<file path="config.mk">
export PLATFORM = ihp-sg13g2
export DESIGN_NAME = key_search_ctrl
export DESIGN_NICKNAME = d
export VERILOG_FILES = /design/src/rtl/key_search_pkg.sv /design/src/rtl/key_search_watchdog.sv /design/src/rtl/key_search_ctrl.sv
export SDC_FILE = /design/constraint.sdc
export NUM_CORES = 1
export LEC_CHECK = 0
export ABC_AREA = 1
export BUFFER_PORTS_ARGS = -buffer_cell sg13g2_buf_2
export CORE_MARGIN = 17
export CORE_UTILIZATION = 59
export DETAILED_ROUTE_END_ITERATION = 12
export PLACE_DENSITY = 0.86
export SETUP_SLACK_MARGIN = 0.05
export SYNTH_ARGS = -nofsm -noshare
export SYNTH_HDL_FRONTEND = slang
export SYNTH_SLANG_ARGS = --single-unit
</file>
<file path="constraint.sdc">
create_clock -name clock -period 4.35 [get_ports clock]
set_clock_uncertainty 0.1 [all_clocks]
set_input_delay 0.6525 -clock clock [delete_from_list [all_inputs] [get_ports clock]]
set_output_delay 0.6525 -clock clock [all_outputs]
set_load 0.02 [all_outputs]
</file>
<file path="src/rtl/key_search_pkg.sv">
// Shared defaults and state encoding for the RC4 key search sequencer.
package key_search_pkg;

  localparam int unsigned KS_KEY_WIDTH      = 24;
  localparam logic [23:0] KS_KEY_FIRST      = 24'h000000;
  localparam logic [23:0] KS_KEY_LAST       = 24'h3FFFFF;
  localparam int unsigned KS_TIMEOUT_CYCLES = 65535;

  typedef enum logic [3:0] {
    S_IDLE      = 4'd0,
    S_LOAD      = 4'd1,
    S_DEC_GO    = 4'd2,
    S_DEC_WAIT  = 4'd3,
    S_CHK_GO    = 4'd4,
    S_CHK_WAIT  = 4'd5,
    S_NEXT      = 4'd6,
    S_FOUND     = 4'd7,
    S_EXHAUSTED = 4'd8
  } ks_state_e;

  // A search is in progress in every state except the three resting ones.
  function automatic logic state_is_busy(input logic [3:0] st);
    logic busy_v;
    case (st)
      S_IDLE, S_FOUND, S_EXHAUSTED: busy_v = 1'b0;
      default:                      busy_v = 1'b1;
    endcase
    return busy_v;
  endfunction

endpackage

</file>
<file path="src/rtl/key_search_watchdog.sv">
// Wait-state cycle counter for the key search sequencer; flags when a single
// decrypt or check wait has lasted LIMIT cycles.
module key_search_watchdog #(
  parameter int unsigned LIMIT = 65535
) (
  input  logic clock,
  input  logic reset_n,
  input  logic clear,
  input  logic active,
  output logic expired
);

  localparam int unsigned CW = (LIMIT < 2) ? 1 : $clog2(LIMIT);
  localparam logic [CW-1:0] LIMIT_M1 = CW'(LIMIT - 1);
  localparam logic [CW-1:0] CNT_ONE  = {{(CW-1){1'b0}}, 1'b1};

  logic [CW-1:0] cnt_r;

  // Cleared just before each wait state, saturates at the last waiting cycle.
  always_ff @(posedge clock or negedge reset_n) begin
    if (!reset_n) begin
      cnt_r <= '0;
    end else if (clear) begin
      cnt_r <= '0;
    end else if (active && (cnt_r != LIMIT_M1)) begin
      cnt_r <= cnt_r + CNT_ONE;
    end else begin
      cnt_r <= cnt_r;
    end
  end

  assign expired = active && (cnt_r == LIMIT_M1);

endmodule

</file>
<file path="src/rtl/key_search_ctrl.sv">
// Top-level sequencer stepping RC4 candidate keys through decrypt and ASCII check.
// Optional per-wait watchdog enabled by defining KEY_SEARCH_TIMEOUT_EN.
module key_search_ctrl
  import key_search_pkg::*;
#(
  parameter int unsigned          KEY_WIDTH      = KS_KEY_WIDTH,
  parameter logic [KEY_WIDTH-1:0] KEY_FIRST      = KEY_WIDTH'(KS_KEY_FIRST),
  parameter logic [KEY_WIDTH-1:0] KEY_LAST       = KEY_WIDTH'(KS_KEY_LAST),
  parameter int unsigned          TIMEOUT_CYCLES = KS_TIMEOUT_CYCLES
) (
  input  logic                 clock,
  input  logic                 reset_n,
  input  logic                 start,
  input  logic                 abort,
  output logic [KEY_WIDTH-1:0] key,
  output logic                 decrypt_start,
  input  logic                 decrypt_finish,
  output logic                 check_start,
  input  logic                 check_finish,
  input  logic                 check_valid,
  output logic                 busy,
  output logic                 found,
  output logic                 exhausted,
  output logic                 timeout_err
);

  localparam logic [3:0] ST_IDLE      = S_IDLE;
  localparam logic [3:0] ST_LOAD      = S_LOAD;
  localparam logic [3:0] ST_DEC_GO    = S_DEC_GO;
  localparam logic [3:0] ST_DEC_WAIT  = S_DEC_WAIT;
  localparam logic [3:0] ST_CHK_GO    = S_CHK_GO;
  localparam logic [3:0] ST_CHK_WAIT  = S_CHK_WAIT;
  localparam logic [3:0] ST_NEXT      = S_NEXT;
  localparam logic [3:0] ST_FOUND     = S_FOUND;
  localparam logic [3:0] ST_EXHAUSTED = S_EXHAUSTED;

  localparam logic [KEY_WIDTH-1:0] KEY_ONE = {{(KEY_WIDTH-1){1'b0}}, 1'b1};

  logic [3:0]           state_r;
  logic [3:0]           state_nxt_s;
  logic [KEY_WIDTH-1:0] key_r;
  logic [KEY_WIDTH-1:0] key_nxt_s;
  logic                 timeout_nxt_s;
  logic                 at_last_s;
  logic                 wdg_expired_s;
  logic                 decrypt_start_r;
  logic                 check_start_r;
  logic                 busy_r;
  logic                 found_r;
  logic                 exhausted_r;
  logic                 timeout_err_r;

  assign at_last_s = (key_r == KEY_LAST);

`ifdef KEY_SEARCH_TIMEOUT_EN
  logic wdg_clear_s;
  logic wdg_active_s;

  assign wdg_clear_s  = (state_r == ST_DEC_GO)   || (state_r == ST_CHK_GO);
  assign wdg_active_s = (state_r == ST_DEC_WAIT) || (state_r == ST_CHK_WAIT);

  key_search_watchdog #(
    .LIMIT (TIMEOUT_CYCLES)
  ) u_watchdog (
    .clock   (clock),
    .reset_n (reset_n),
    .clear   (wdg_clear_s),
    .active  (wdg_active_s),
    .expired (wdg_expired_s)
  );
`else
  assign wdg_expired_s = 1'b0;
`endif

  // Next-state, key and timeout-flag decode; abort overrides everything.
  always_comb begin
    state_nxt_s   = state_r;
    key_nxt_s     = key_r;
    timeout_nxt_s = timeout_err_r;
    if (abort) begin
      state_nxt_s = ST_IDLE;
    end else begin
      case (state_r)
        ST_IDLE, ST_FOUND, ST_EXHAUSTED: begin
          if (start) begin
            state_nxt_s   = ST_LOAD;
            key_nxt_s     = KEY_FIRST;
            timeout_nxt_s = 1'b0;
          end else begin
            state_nxt_s = state_r;
          end
        end
        ST_LOAD:   state_nxt_s = ST_DEC_GO;
        ST_DEC_GO: state_nxt_s = ST_DEC_WAIT;
        ST_DEC_WAIT: begin
          if (decrypt_finish) begin
            state_nxt_s = ST_CHK_GO;
          end else if (wdg_expired_s) begin
            state_nxt_s   = ST_EXHAUSTED;
            timeout_nxt_s = 1'b1;
          end else begin
            state_nxt_s = ST_DEC_WAIT;
          end
        end
        ST_CHK_GO: state_nxt_s = ST_CHK_WAIT;
        ST_CHK_WAIT: begin
          if (check_finish && check_valid) begin
            state_nxt_s = ST_FOUND;
          end else if (check_finish && at_last_s) begin
            state_nxt_s = ST_EXHAUSTED;
          end else if (check_finish) begin
            state_nxt_s = ST_NEXT;
          end else if (wdg_expired_s) begin
            state_nxt_s   = ST_EXHAUSTED;
            timeout_nxt_s = 1'b1;
          end else begin
            state_nxt_s = ST_CHK_WAIT;
          end
        end
        ST_NEXT: begin
          state_nxt_s = ST_DEC_GO;
          // Never wrap, even when KEY_LAST is the all-ones key.
          if (!at_last_s) begin
            key_nxt_s = key_r + KEY_ONE;
          end else begin
            key_nxt_s = key_r;
          end
        end
        default: state_nxt_s = ST_IDLE;
      endcase
    end
  end

  // State, key and outputs, all registered from the decoded next state.
  always_ff @(posedge clock or negedge reset_n) begin
    if (!reset_n) begin
      state_r         <= ST_IDLE;
      key_r           <= KEY_FIRST;
      decrypt_start_r <= 1'b0;
      check_start_r   <= 1'b0;
      busy_r          <= 1'b0;
      found_r         <= 1'b0;
      exhausted_r     <= 1'b0;
      timeout_err_r   <= 1'b0;
    end else begin
      state_r         <= state_nxt_s;
      key_r           <= key_nxt_s;
      decrypt_start_r <= (state_nxt_s == ST_DEC_GO);
      check_start_r   <= (state_nxt_s == ST_CHK_GO);
      busy_r          <= state_is_busy(state_nxt_s);
      found_r         <= (state_nxt_s == ST_FOUND);
      exhausted_r     <= (state_nxt_s == ST_EXHAUSTED);
      timeout_err_r   <= timeout_nxt_s;
    end
  end

  assign key           = key_r;
  assign decrypt_start = decrypt_start_r;
  assign check_start   = check_start_r;
  assign busy          = busy_r;
  assign found         = found_r;
  assign exhausted     = exhausted_r;
  assign timeout_err   = timeout_err_r;

endmodule
</file>
# == Word-level counts from Yosys, hierarchy flattened ==
# Index checks and enable logic that the tools add are counted.
# op_classes
add_sub_neg,1
eq_ne,15
mux,11
n_bitwise,1
reduce_logical,9
# ops
cell,count
24-bit 2-to-1 mux,2
24-bit case mux with 2 select lines,1
24-bit by 1-bit adder with 24-bit output (second input constant),1
24-bit by 22-bit equality test with 1-bit output (second input constant),1
4-bit by 3-bit equality test with 1-bit output (second input constant),6
4-bit case mux with 6 select lines,1
4-bit 2-to-1 mux,4
4-bit by 2-bit equality test with 1-bit output (second input constant),3
4-bit equality test (second input constant),2
4-bit zero test,2
3-bit OR reduction,2
4-bit by 1-bit equality test with 1-bit output (second input constant),1
2-bit inequality test (second input constant),2
4-bit AND reduction,1
3-bit 2-to-1 mux,1
1-bit logical AND,2
2-bit 2-to-1 mux,1
2-bit nonzero test,1
2-bit OR reduction,1
1-bit 2-to-1 mux,1
1-bit NOT,1
# word_totals
register_bits,33
in_bits,7
output_inout_bits,30
wordCells,44

# == Logic depth before layout (Yosys ltp) ==
# Gate-level depths: netlist of the first run.
# depth
word_depth,9
ltp_mapped,16
mapped_depth_nobuf,16

# == Worst setup path before layout of the first run ==
# OpenSTA, ideal clock, no wires.
# synth_path
path_kind,register to register
from,"reg key_r[0], in the netlist key[0]"
to,"reg key_r[6], in the netlist key[6]"
setup_time_ns,0.122
t_arrival_ns,1.884
required_ns,4.128
setup_slack_ns,2.244
path_stages_with_launch,17
n_path_buf,1
period_less_slack_ns,2.106
path_cell_list,dfrbpq_1 -> nand2_2 -> nor3_2 -> nand4_1 -> nor3_2 -> nand4_1 -> nor3_2 -> nand4_1 -> nor2_2 -> nand2_1 -> nor2_2 -> nand3_1 -> nand2_2 -> nor2_2 -> buf_4 -> nand3_1 -> o21ai_1
# synth_between
elab_chain_len,3
elab_cells_between_ends,6
classes_between,add/sub: 1; eq/ne: 2; mux: 2; reduce/logical: 1
# synth_rtl
element,line_no,text
start: declaration,key_search_ctrl.sv:41,logic [KEY_WIDTH-1:0] key_r;
start signal: assignment,key_search_ctrl.sv:147,key_r <= key_nxt_s;
24-bit by 1-bit adder with 24-bit output / 24-bit by 22-bit equality test with 1-bit output (equally long branches),"key_search_ctrl.sv:124, key_search_ctrl.sv:53",
24-bit 2-to-1 mux / 2-bit inequality test (equally long branches),n/a,
24-bit case mux with 2 select lines / 4-bit AND reduction (equally long branches),n/a,
# Parallel ways exist; a longest one is shown, timed or not. The select of a mux whose other input is x is not followed.
# A chain may end at the register's enable or synchronous reset.

# == Final worst setup path of the first run ==
# layout_path
from,"reg key_r[0], in the netlist key[0]"
to,"reg key_r[19], in the netlist key[19]"
# Same word-level chain as after synthesis.

==> out/results.md, run 1 <==
| Metric | Value |
| --- | --- |
| Setup tns final | 0 ns |
| Std cell rows | 18 |
| Unique cell type count in the Yosys netlist | 26 |
| Worst reg2reg startpoint | key[0] |
| Pwr per Cell Area | 204.3 nW/um2 |
| Pins over their fanout limit | 0 |
| Sequential element share of the synthesized area | 0.5020 |
| Routed vias/inst | 5.828 |
| Final critical-path required period | 2.547 ns |
| Global-route wire length before repair | 9468 um |
| GRT Total Usage | 0.07717 |
| Clock Root Buffer | buf_4 |
| Hold violation count in the final report | 0 |
| Data arrival time of the worst path | 2.54 ns |
| Placeable core area | 4899 um2 |
| HPWL reported at the end of detailed placement | 4528 um |
| Max Fclk | 392.6 MHz |
| Die outline area | 11400 um2 |
| CP endpoint kind | flop |
| Reg-to-reg critical path endpoint | key[19] |
| Post-synth net total | 228 |
| Yosys warns | 1 |
| Total chip power | 0.7275 mW |
| Total I/O pin count | 37 |
| Kind of path behind the tightest hold check | reg -> reg |
| Number of antenna-violating nets in the routed design | 0 |
| Cell count after synthesis | 221 |
| Length in cells of the worst reg-to-reg path | 16 |
| Initial drt markers | 94 |
| Slack of the worst reg-to-reg path | 1.80 ns |
| P_leak | 101.5 nW |
| Setup crit start | key[0] |
| Finished Core Util | 0.7270 |
| Unrepaired setup endpoints after global routing | no |
| Overflow after GRT | 0 |
| Critical-path maximum fanout | 8 |
| X dimension of the die | 106.8 um |
| DRC violation count after routing | 0 |
| CTS buffer count | 9 |
| Initial core utilization | 0.6374 |
| Worst relative slew slack | 0.8897 |
| Wire length reported by the detailed router | 5770 um |
| Top cells by area, synth | dfrbpq_1 (50%), inv_1 (8.2%), nand2_1 (6.5%), a21oi_1 (5.2%), o21ai_1 (4.9%) |
| Total of cells resized after clock tree synthesis | 0 |
| VDD IR max | 2.604 mV |
| Antenna cells | 0 |
| Well Taps | 0 |
| Area growth from synthesis to final layout | 14.06% |
| Type of the worst setup path | reg -> reg |
| Clock transition time at the flip-flop clock pins of the worst setup and hold paths | 0.04 ns |
| Number of endpoints failing setup at the final stage | 0 |
| Post-CTS repair timing setup buffer count | 0 |
| Required time at the endpoint of the critical path | 4.34 ns |
| Average footprint of a synthesized cell | 14.13 um2 |
| Setup crit start kind | flop |
| WL per Instance | 21.53 um |
| Clock insertion delay at the later pin of the skew report | 0.22 ns |
| Final GP Congestion | 0.4639 |
| Final period util | 0.5856 |
| Number of clock sinks seen by CTS | 32 |
| DP Cell Count | 259 |
| Port-buffer cells | 35 |
| Maximum buffer depth of the clock tree | 2 |
| Slew at the pin with the worst max-slew slack | 0.2764 ns |
| Share of Yosys cell area claimed by the top area cell type | 0.5020 |
| Reported max-cap violation count | 0 |
| Final layout net count | 277 |
| Fraction of layout cells with a size suffix above 1 | 0.1978 |
| Via count of the first global-routing pass | 1580 |
| Die Ht | 106.8 um |
| H-tree levels | 3 |
| Maximum number of pins on one net before global-route repair | 9 |
| Number of slew-limit violations in the final report | 0 |
| Antenna violations before repair | 0 |
| Largest area contributor in the synthesized netlist | dfrbpq_1 |
| Initial DRT Pass Iterations | 4 |
| Hold-fix buffer count after cts | 0 |
| Register bit count reported by yosys | 32 |
| Post-route non-filler standard cell count | 268 |
| CP Capture Point | key[19] |
| Run status | finished clean |
| TritonCTS clock tree | built |
| Vias | 1562 |
| Cell Area, Synth | 3123 um2 |
-- cells by family (layout without fill, tap and decap cells) --
family,count (synthesis),in the layout,synth area share
AOI/OAI and AO/OA,38,38,0.1133
other,1,1,0.002324
buffers and inverters,53,100,0.1058
xor gates and xnor gates,1,1,0.004649
DFF,32,32,0.5020
and+or+nand+nor,96,96,0.2719
-- where the power goes --
group          internal [mW]  switching [mW]  total, mW
Sequential             0.435          0.0138      0.448
Clock                 0.0753          0.0628      0.138
Combinational         0.0442          0.0968      0.141
Total                  0.554           0.173      0.727
-- critical path, stage by stage (launching register included) --
cell      delay, ns
dfrbpq_1       0.22
nand2_2        0.09
nor3_2         0.12
nand4_1        0.23
nor3_2         0.18
nand4_1        0.21
nor3_2         0.15
nand4_1        0.22
nor2_2         0.12
nand2_1        0.08
nor2_2         0.10
nand3_1        0.11
nand2_2        0.11
inv_2          0.08
buf_1          0.17
nand2b_1       0.07
a21oi_1        0.07
-- layer usage --
layer / global-route usage / wire, um / part of all wire
Metal2: 0.2060 / 3025 / 0.52
Metal4: 0 / 323 / 0.056
Metal5: 0 / 0 / 0
Metal3: 0.1139 / 2422 / 0.42
-- layout by cell type, fill, tap and decap left out, drive strengths merged --
cell type | netlist | routed
o21ai | 17 | 17
nand3 | 12 | 12
and3 | 1 | 1
nand2 | 30 | 30
nand3b | 3 | 3
nor4 | 5 | 5
tielo | 1 | 1
dfrbpq | 32 | 32
nand4 | 5 | 5
a21oi | 18 | 18
nor3 | 11 | 11
buf | 5 | 52
xnor2 | 1 | 1
nor2b | 1 | 1
nand2b | 4 | 4
a22oi | 1 | 1
nor2 | 22 | 22
a21o | 2 | 2
and2 | 2 | 2
inv | 48 | 48
-- registers in the layout, indices dropped and copies added, names as in the netlist --
signal / count
busy: 1
state_r: 3
decrypt_start: 1
exhausted: 1
key: 24
found: 1
check_start: 1
-- cell type report --
| cell class | instances | area, um2 |
|---|---|---|
| Sequential cell | 32 | 1568 |
| Inverter | 48 | 263.1 |
| Clock buffer | 9 | 130.6 |
| Tie cell | 1 | 7.258 |
| Multi-Input combinational cell | 135 | 1217 |
| Fill cell | 231 | 1337 |
| Timing Repair Buffer | 43 | 375.6 |
-- synthesized netlist by cell type --
cell	number
nor3_1	8
nand4_1	5
a21o_1	2
inv_2	1
nand2_2	2
nand3b_1	3
and3_1	1
nor3_2	3
tielo	1
dfrbpq_1	32
nand2_1	28
a21oi_1	18
buf_8	1
a22oi_1	1
xnor2_1	1
nor2_1	19
o21ai_1	17
buf_4	2
nor2b_1	1
buf_1	2
nand3_1	12
nor4_1	5
nor2_2	3
nand2b_1	4
inv_1	47
and2_1	2
-- stage by stage --
step / worst slack (ns) / area [um2] / hold WS (ns)
after detailed placement: 1.867 / 3431 / 0.2079
after floorplan: 2.244 / 3123 / 0.2399
after CTS: 1.844 / 3562 / 0.2189
after global placement: 2.037 / 3431 / 0.2025
final: 1.803 / 3562 / 0.2160
after global routing: 1.492 / 3562 / 0.2469
-- worst min-delay path by stage --
stage,start,end,slack (ns),depth (start not counted)
2_1_floorplan,key[13],key[13],0.24,2
3_3_place_gp,key[13],key[13],0.20,2
3_5_place_dp,key[13],key[13],0.21,2
4_1_cts,key[13],key[13],0.22,2
5_1_grt,key[4],key[4],0.25,2
6_report,key[13],key[13],0.22,2
No activity file was read; power rests on OpenSTA's default activity.
==> run 2, diff against run 1 <==
--- a/config.mk
+++ b/config.mk
@@ -7,10 +7,11 @@
 export LEC_CHECK = 0
 export ABC_AREA = 1
 export BUFFER_PORTS_ARGS = -buffer_cell sg13g2_buf_2
+export CORE_ASPECT_RATIO = 1.4
 export CORE_MARGIN = 17
-export CORE_UTILIZATION = 59
+export CORE_UTILIZATION = 50
 export DETAILED_ROUTE_END_ITERATION = 12
-export PLACE_DENSITY = 0.86
+export PLACE_DENSITY = 0.78
 export SETUP_SLACK_MARGIN = 0.05
 export SYNTH_ARGS = -nofsm -noshare
 export SYNTH_HDL_FRONTEND = slang
==> constraint.sdc (replaced) <==
create_clock -name clock -period 2.3 [get_ports clock]
set_clock_uncertainty 0.1 [all_clocks]
set_input_delay 0.345 -clock clock [delete_from_list [all_inputs] [get_ports clock]]
set_output_delay 0.345 -clock clock [all_outputs]
set_load 0.02 [all_outputs]
==> run 2 against run 1 <==
Effect of this change: highest routed layer unchanged; final cell count rose by 8.6%; via count rose by 5.1%; worst hold slack got worse by 0.039 ns; power rose by 110%; routed wire length rose by 9.7%; register-to-register slack got worse by 1.7 ns; non-clock buffer count rose by 23; core utilization fell by 7.3 points; combinational power rose to 2.8 times the previous value; cell area rose by 10%; die area rose by 13%; sequential share of layout area fell by 4.0 points.
==> out/results.md, run 2 (same netlist as run 1, synthesis figures left out) <==
| Metric | Value |
| --- | --- |
| Clock transition time at the flip-flop clock pins of the worst setup and hold paths | 0.04 ns |
| Std cell rows | 24 |
| Worst Hold Depth | 2 |
| Area growth from synthesis to final layout | 25.80% |
| Routed vias/inst | 5.643 |
| Global-route wire length before repair | 9043 um |
| Slack of the worst reg-to-reg path | 0.08 ns |
| Post-detailed-placement cell area | 3469 um2 |
| Type of the worst setup path | reg -> reg |
| Fillers | 324 |
| TritonCTS clock tree | built |
| Final GP Congestion | 0.4725 |
| Worst relative slew slack | 0.8652 |
| Required time at the endpoint of the critical path | 2.30 ns |
| GRT Total Usage | 0.06537 |
| Slew at the pin with the worst max-slew slack | 0.3380 ns |
| Maximum buffer depth of the clock tree | 2 |
| Antenna cells | 0 |
| CP endpoint kind | flop |
| Reported max-cap violation count | 0 |
| Placeable core area | 6009 um2 |
| Hold violation count in the final report | 0 |
| Final worst setup slack | 0.08355 ns |
| Initial DRT Pass Iterations | 4 |
| CP dominant cell by count | nor3_2 |
| Setup tns final | 0 ns |
| Metal3 usage in global routing | 0.08368 |
| Cells along the critical path | nand2_2 > nor3_2 > nand4_1 > nor3_2 > nand4_1 > nor3_2 > nand4_1 > buf_2 > nor3_2 > nand4_1 > buf_1 > o21ai_1 > nand2_2 > inv_2 > nor3_2 |
| Number of clock sinks seen by CTS | 32 |
| Min-Delay Startpoint | abort |
| Die Ht | 127.5 um |
| Leading cell types in the layout, fill and taps excluded | inv_1 (46), buf_2 (38), dfrbpq_1 (30) |
| Overflow after GRT | 0 |
| Pins over their fanout limit | 0 |
| Maximum number of pins on one net before global-route repair | 9 |
| Final period util | 0.9637 |
| Well Taps | 0 |
| Area of all placed cells without fillers | 3928 um2 |
| Critical-path maximum fanout | 3 |
| Worst reg2reg startpoint | key[1] |
| Family with the most delay on the worst path | simple AND/OR/NAND/NOR gates |
| Hold Crit Endpoint | state_r[0] |
| Initial drt markers | 155 |
| Final layout net count | 300 |
| Flip-flop count of the largest register after layout | 24 |
| VDD IR max | 3.801 mV |
| Worst setup slack after placement | 0.08624 ns |
| Fraction of Metal4 tracks used by global routing | 0.003015 |
| WL per Instance | 21.76 um |
| Final critical-path required period | 2.216 ns |
| CTS buffer count | 9 |
| HPWL reported at the end of detailed placement | 4549 um |
| Vias | 1642 |
| Clock insertion delay at the later pin of the skew report | 0.22 ns |
| Length in cells of the worst reg-to-reg path | 15 |
| Port-buffer cells | 35 |
| Total I/O pin count | 37 |
| Antenna violations before repair | 0 |
| Pwr per Cell Area | 381.9 nW/um2 |
| Setup crit start kind | flop |
| Die outline area | 12850 um2 |
| X dimension of the die | 100.8 um |
| P_leak | 148.8 nW |
| Run status | finished clean |
| Number of antenna-violating nets in the routed design | 0 |
| Clock Root Buffer | buf_4 |
| Worst path max stage delay | 0.20 ns |
| Total chip power | 1.500 mW |
| Most common cell after layout, fill and taps aside | inv_1 |
| Initial core utilization | 0.5196 |
| Number of slew-limit violations in the final report | 0 |
| Reg-to-reg critical path endpoint | decrypt_start |
| GR Util Metal2 | 0.1862 |
| H-tree levels | 3 |
| Data arrival time of the worst path | 2.22 ns |
| Critical-path cell with the highest stage delay | dfrbpq_2 |
| Busiest layer in global routing | Metal2 |
| Number of endpoints failing setup at the final stage | 0 |
| Kind of path behind the tightest hold check | in -> reg |
| Fraction of layout cells with a size suffix above 1 | 0.2852 |
| DRC violation count after routing | 0 |
| Max Fclk | 451.2 MHz |
| Wire length reported by the detailed router | 6332 um |
| Finished Core Util | 0.6537 |
| Buf/Inv on CP | 3 |
| Via count of the first global-routing pass | 1478 |
| Unrepaired setup endpoints after global routing | yes |
==> run 2: routing by layer <==
| metal | share of wire | wire (um) | vias to the layer above |
|---|---|---|---|
| Metal1 | - | - | 874 |
| Metal2 | 0.58 | 3668 | 696 |
| Metal3 | 0.35 | 2217 | 72 |
| Metal4 | 0.070 | 446 | 0 |
| Metal5 | 0 | 0 | - |
==> run 2: worst max path at each step <==
stage	startpoint	endpoint	cells after the start
global route	key[1]	key[20]	15
finish	key[1]	decrypt_start	15
global placement	key[0]	key[22]	15
detailed placement	key[0]	key[13]	16
floorplan	key[0]	key[6]	16
CTS	key[0]	key[13]	16
==> run 2: what timing repair did <==
item,4_1_cts,5_1_grt
setup endpoints to repair,0,30
resized for setup,0,38
hold buffers,0,0
setup buffers,0,18
==> run 2: cell type report <==
cell class | instances | area, um2 | share of cell area
clock buffer | 9 | 130.6 | 0.03326
inverter | 48 | 268.5 | 0.06836
multi-input combinational | 135 | 1315 | 0.3349
sequential | 32 | 1571 | 0.4000
tie | 1 | 7.258 | 0.001848
timing repair buffer | 66 | 635.0 | 0.1617
==> run 2: power breakdown <==
group / switching, mW / internal, mW / total [mW]
sequential: 0.0233 / 0.824 / 0.847
clock: 0.116 / 0.142 / 0.259
combinational: 0.228 / 0.166 / 0.394
==> run 2: per-stage QoR <==
stage / hold WS, ns / cells
after global routing: 0.1607 / 291
after floorplan: 0.2399 / 221
final: 0.1768 / 291
after global placement: 0.2153 / 264
after CTS: 0.1693 / 273
after detailed placement: 0.2137 / 264
==> run 3, diff against run 2 <==
--- a/config.mk
+++ b/config.mk
@@ -8,9 +8,10 @@
 export ABC_AREA = 1
 export BUFFER_PORTS_ARGS = -buffer_cell sg13g2_buf_2
 export CORE_ASPECT_RATIO = 1.4
-export CORE_MARGIN = 17
+export CORE_MARGIN = 20
 export CORE_UTILIZATION = 50
 export DETAILED_ROUTE_END_ITERATION = 12
+export MAX_ROUTING_LAYER = Metal4
 export PLACE_DENSITY = 0.78
 export SETUP_SLACK_MARGIN = 0.05
 export SYNTH_ARGS = -nofsm -noshare
==> run 3 against run 2 <==
Effect of this change: die area is 11% higher; worst hold slack better by 0.0074 ns; count of clock-buffer cells in the layout is the same; sequential power is 0.5% lower; critical endpoint is now key[13]; flip-flop and latch count unchanged; first-iteration DRC count shrank 46%; clock power rose by 2%.
==> out/results.md, run 3 (same netlist as run 1, synthesis figures left out) <==
| Metric | Value |
| --- | --- |
| Max Fclk | 443.1 MHz |
| WL per Instance | 21.52 um |
| Std cell rows | 24 |
| Worst setup slack after placement | 0.1112 ns |
| Worst reg2reg startpoint | key[1] |
| P_leak | 152.4 nW |
| VDD IR max | 3.154 mV |
| Buf/Inv on CP | 1 |
| Post-route non-filler standard cell count | 287 |
| Final Hold Slack | 0.1842 ns |
| Type of the worst setup path | reg -> reg |
| Port-buffer cells | 35 |
| Global-route wire length before repair | 8971 um |
| Slack of the worst reg-to-reg path | 0.04 ns |
| X dimension of the die | 106.8 um |
| Initial DRT Pass Iterations | 4 |
| Maximum number of pins on one net before global-route repair | 9 |
| HPWL reported at the end of detailed placement | 4510 um |
| Setup crit start | key[1] |
| DRC violation count after routing | 0 |
| TritonCTS clock tree | built |
| Pins over their fanout limit | 0 |
| Critical-path maximum fanout | 7 |
| DP Cell Count | 263 |
| H-tree levels | 3 |
| Fillers | 323 |
| Clock transition time at the flip-flop clock pins of the worst setup and hold paths | 0.04 ns |
| Cells along the critical path | nand2_2 > nor3_2 > nand4_1 > nor3_2 > nand4_1 > nor3_2 > nand4_1 > nor2_2 > nand2_2 > nor2_2 > nand3_1 > nand2_2 > buf_8 > a21oi_2 > nand2b_1 > nand2_1 |
| Number of clock sinks seen by CTS | 32 |
| Length in cells of the worst reg-to-reg path | 16 |
| Vias | 1634 |
| Pwr per Cell Area | 381.4 nW/um2 |
| CTS buffer count | 9 |
| Post-detailed-placement cell area | 3464 um2 |
| Hold violation count in the final report | 0 |
| CP Capture Point | key[13] |
| GRT Total Usage | 0.08233 |
| Wire length reported by the detailed router | 6177 um |
| Reported max-cap violation count | 0 |
| Maximum buffer depth of the clock tree | 2 |
| Number of slew-limit violations in the final report | 0 |
| Antenna violations before repair | 0 |
| Fraction of Metal4 tracks used by global routing | 0 |
| Area growth from synthesis to final layout | 24.64% |
| Worst relative slew slack | 0.8540 |
| Die Ht | 133.5 um |
| Routed vias/inst | 5.693 |
| Antenna cells | 0 |
| Final critical-path required period | 2.257 ns |
| Clock Root Buffer | buf_4 |
| Final GP Congestion | 0.5938 |
| Family with the most delay on the worst path | simple AND/OR/NAND/NOR gates |
| Critical Path Stages | 16 |
| Area of all placed cells without fillers | 3892 um2 |
| Clock insertion delay at the later pin of the skew report | 0.22 ns |
| Critical-path cell with the highest stage delay | nand4_1 |
| CP endpoint kind | flop |
| GR Util Metal2 | 0.1608 |
| Via count of the first global-routing pass | 1534 |
| Finished Core Util | 0.6476 |
| Final layout net count | 296 |
| Busiest layer in global routing | Metal2 |
| Overflow after GRT | 0 |
| Initial core utilization | 0.5196 |
| Run status | finished clean |
| Total I/O pin count | 37 |
| Die outline area | 14260 um2 |
| Number of antenna-violating nets in the routed design | 0 |
| Worst path max stage delay | 0.23 ns |
| Setup crit start kind | flop |
| Most common cell after layout, fill and taps aside | inv_1 |
| Unrepaired setup endpoints after global routing | yes |
| Well Taps | 0 |
| Metal3 usage in global routing | 0.08528 |
| Fraction of layout cells with a size suffix above 1 | 0.2857 |
| Leading cell types in the layout, fill and taps excluded | inv_1 (46), buf_2 (36), dfrbpq_1 (30) |
| Slew at the pin with the worst max-slew slack | 0.3661 ns |
| Required time at the endpoint of the critical path | 2.30 ns |
| Number of endpoints failing setup at the final stage | 0 |
| Kind of path behind the tightest hold check | in -> reg |
| Min-Delay Startpoint | abort |
| Initial drt markers | 84 |
| Final worst setup slack | 0.04292 ns |
| Reg-to-reg critical path endpoint | key[13] |
| Data arrival time of the worst path | 2.26 ns |
| Final period util | 0.9813 |
| Placeable core area | 6009 um2 |
| Flip-flop count of the largest register after layout | 24 |
[run 3: cell types whose count changed in the layout (fill, tap and decap cells not counted), sizes merged]
cell,change
buf,-4
[run 3: worst min path at each step]
stage | to | slack (ns) | cells after the start
global route | state_r[0] | 0.18 | 2
finish | state_r[0] | 0.18 | 2
global placement | key[13] | 0.21 | 2
detailed placement | key[12] | 0.22 | 2
CTS | state_r[0] | 0.18 | 2
floorplan | key[13] | 0.24 | 2
[run 3: worst register-to-register path, stage delays in order, from the launching register on]
cell	delay, ns
dfrbpq_2	0.20
nand2_2	0.06
nor3_2	0.11
nand4_1	0.17
nor3_2	0.13
nand4_1	0.16
nor3_2	0.15
nand4_1	0.23
nor2_2	0.14
nand2_2	0.07
nor2_2	0.09
nand3_1	0.10
nand2_2	0.12
buf_8	0.11
a21oi_2	0.03
nand2b_1	0.11
nand2_1	0.05
[run 3: layout make-up]
cell class / count / area [um2] / area share
sequential: 32 / 1571 / 0.4037
inverter: 48 / 268.5 / 0.06900
multi-input combinational: 135 / 1310 / 0.3366
tie: 1 / 7.258 / 0.001865
clock buffer: 9 / 130.6 / 0.03357
timing repair buffer: 62 / 604.2 / 0.1552
[run 3: metrics by stage]
stage	TNS (ns)	power, mW
2_1_floorplan	0	1.050
3_3_place_gp	0	1.115
3_5_place_dp	0	1.119
4_1_cts	0	1.383
5_1_grt	-2.113	1.555
6_report	0	1.484
[run 3: repair_timing]
action / in CTS / in global routing
endpoints found under the setup margin: 0 / 27
endpoints found under the hold margin: 0 / 0
setup buffers: 0 / 15
hold buffers: 0 / 0
resized for setup: 0 / 36
[run 3: where the power goes]
| part | internal, mW | total, mW | switching [mW] |
|---|---|---|---|
| Clock | 0.143 | 0.265 | 0.122 |
| Combinational | 0.151 | 0.376 | 0.225 |
| Sequential | 0.823 | 0.843 | 0.0198 |
| Total | 1.12 | 1.48 | 0.367 |
[run 3: per-layer routing]
layer | up-vias | routed length, um
Metal1 | 871 | -
Metal2 | 727 | 3630
Metal3 | 36 | 2335
Metal4 | 0 | 211
Metal5 | - | 0
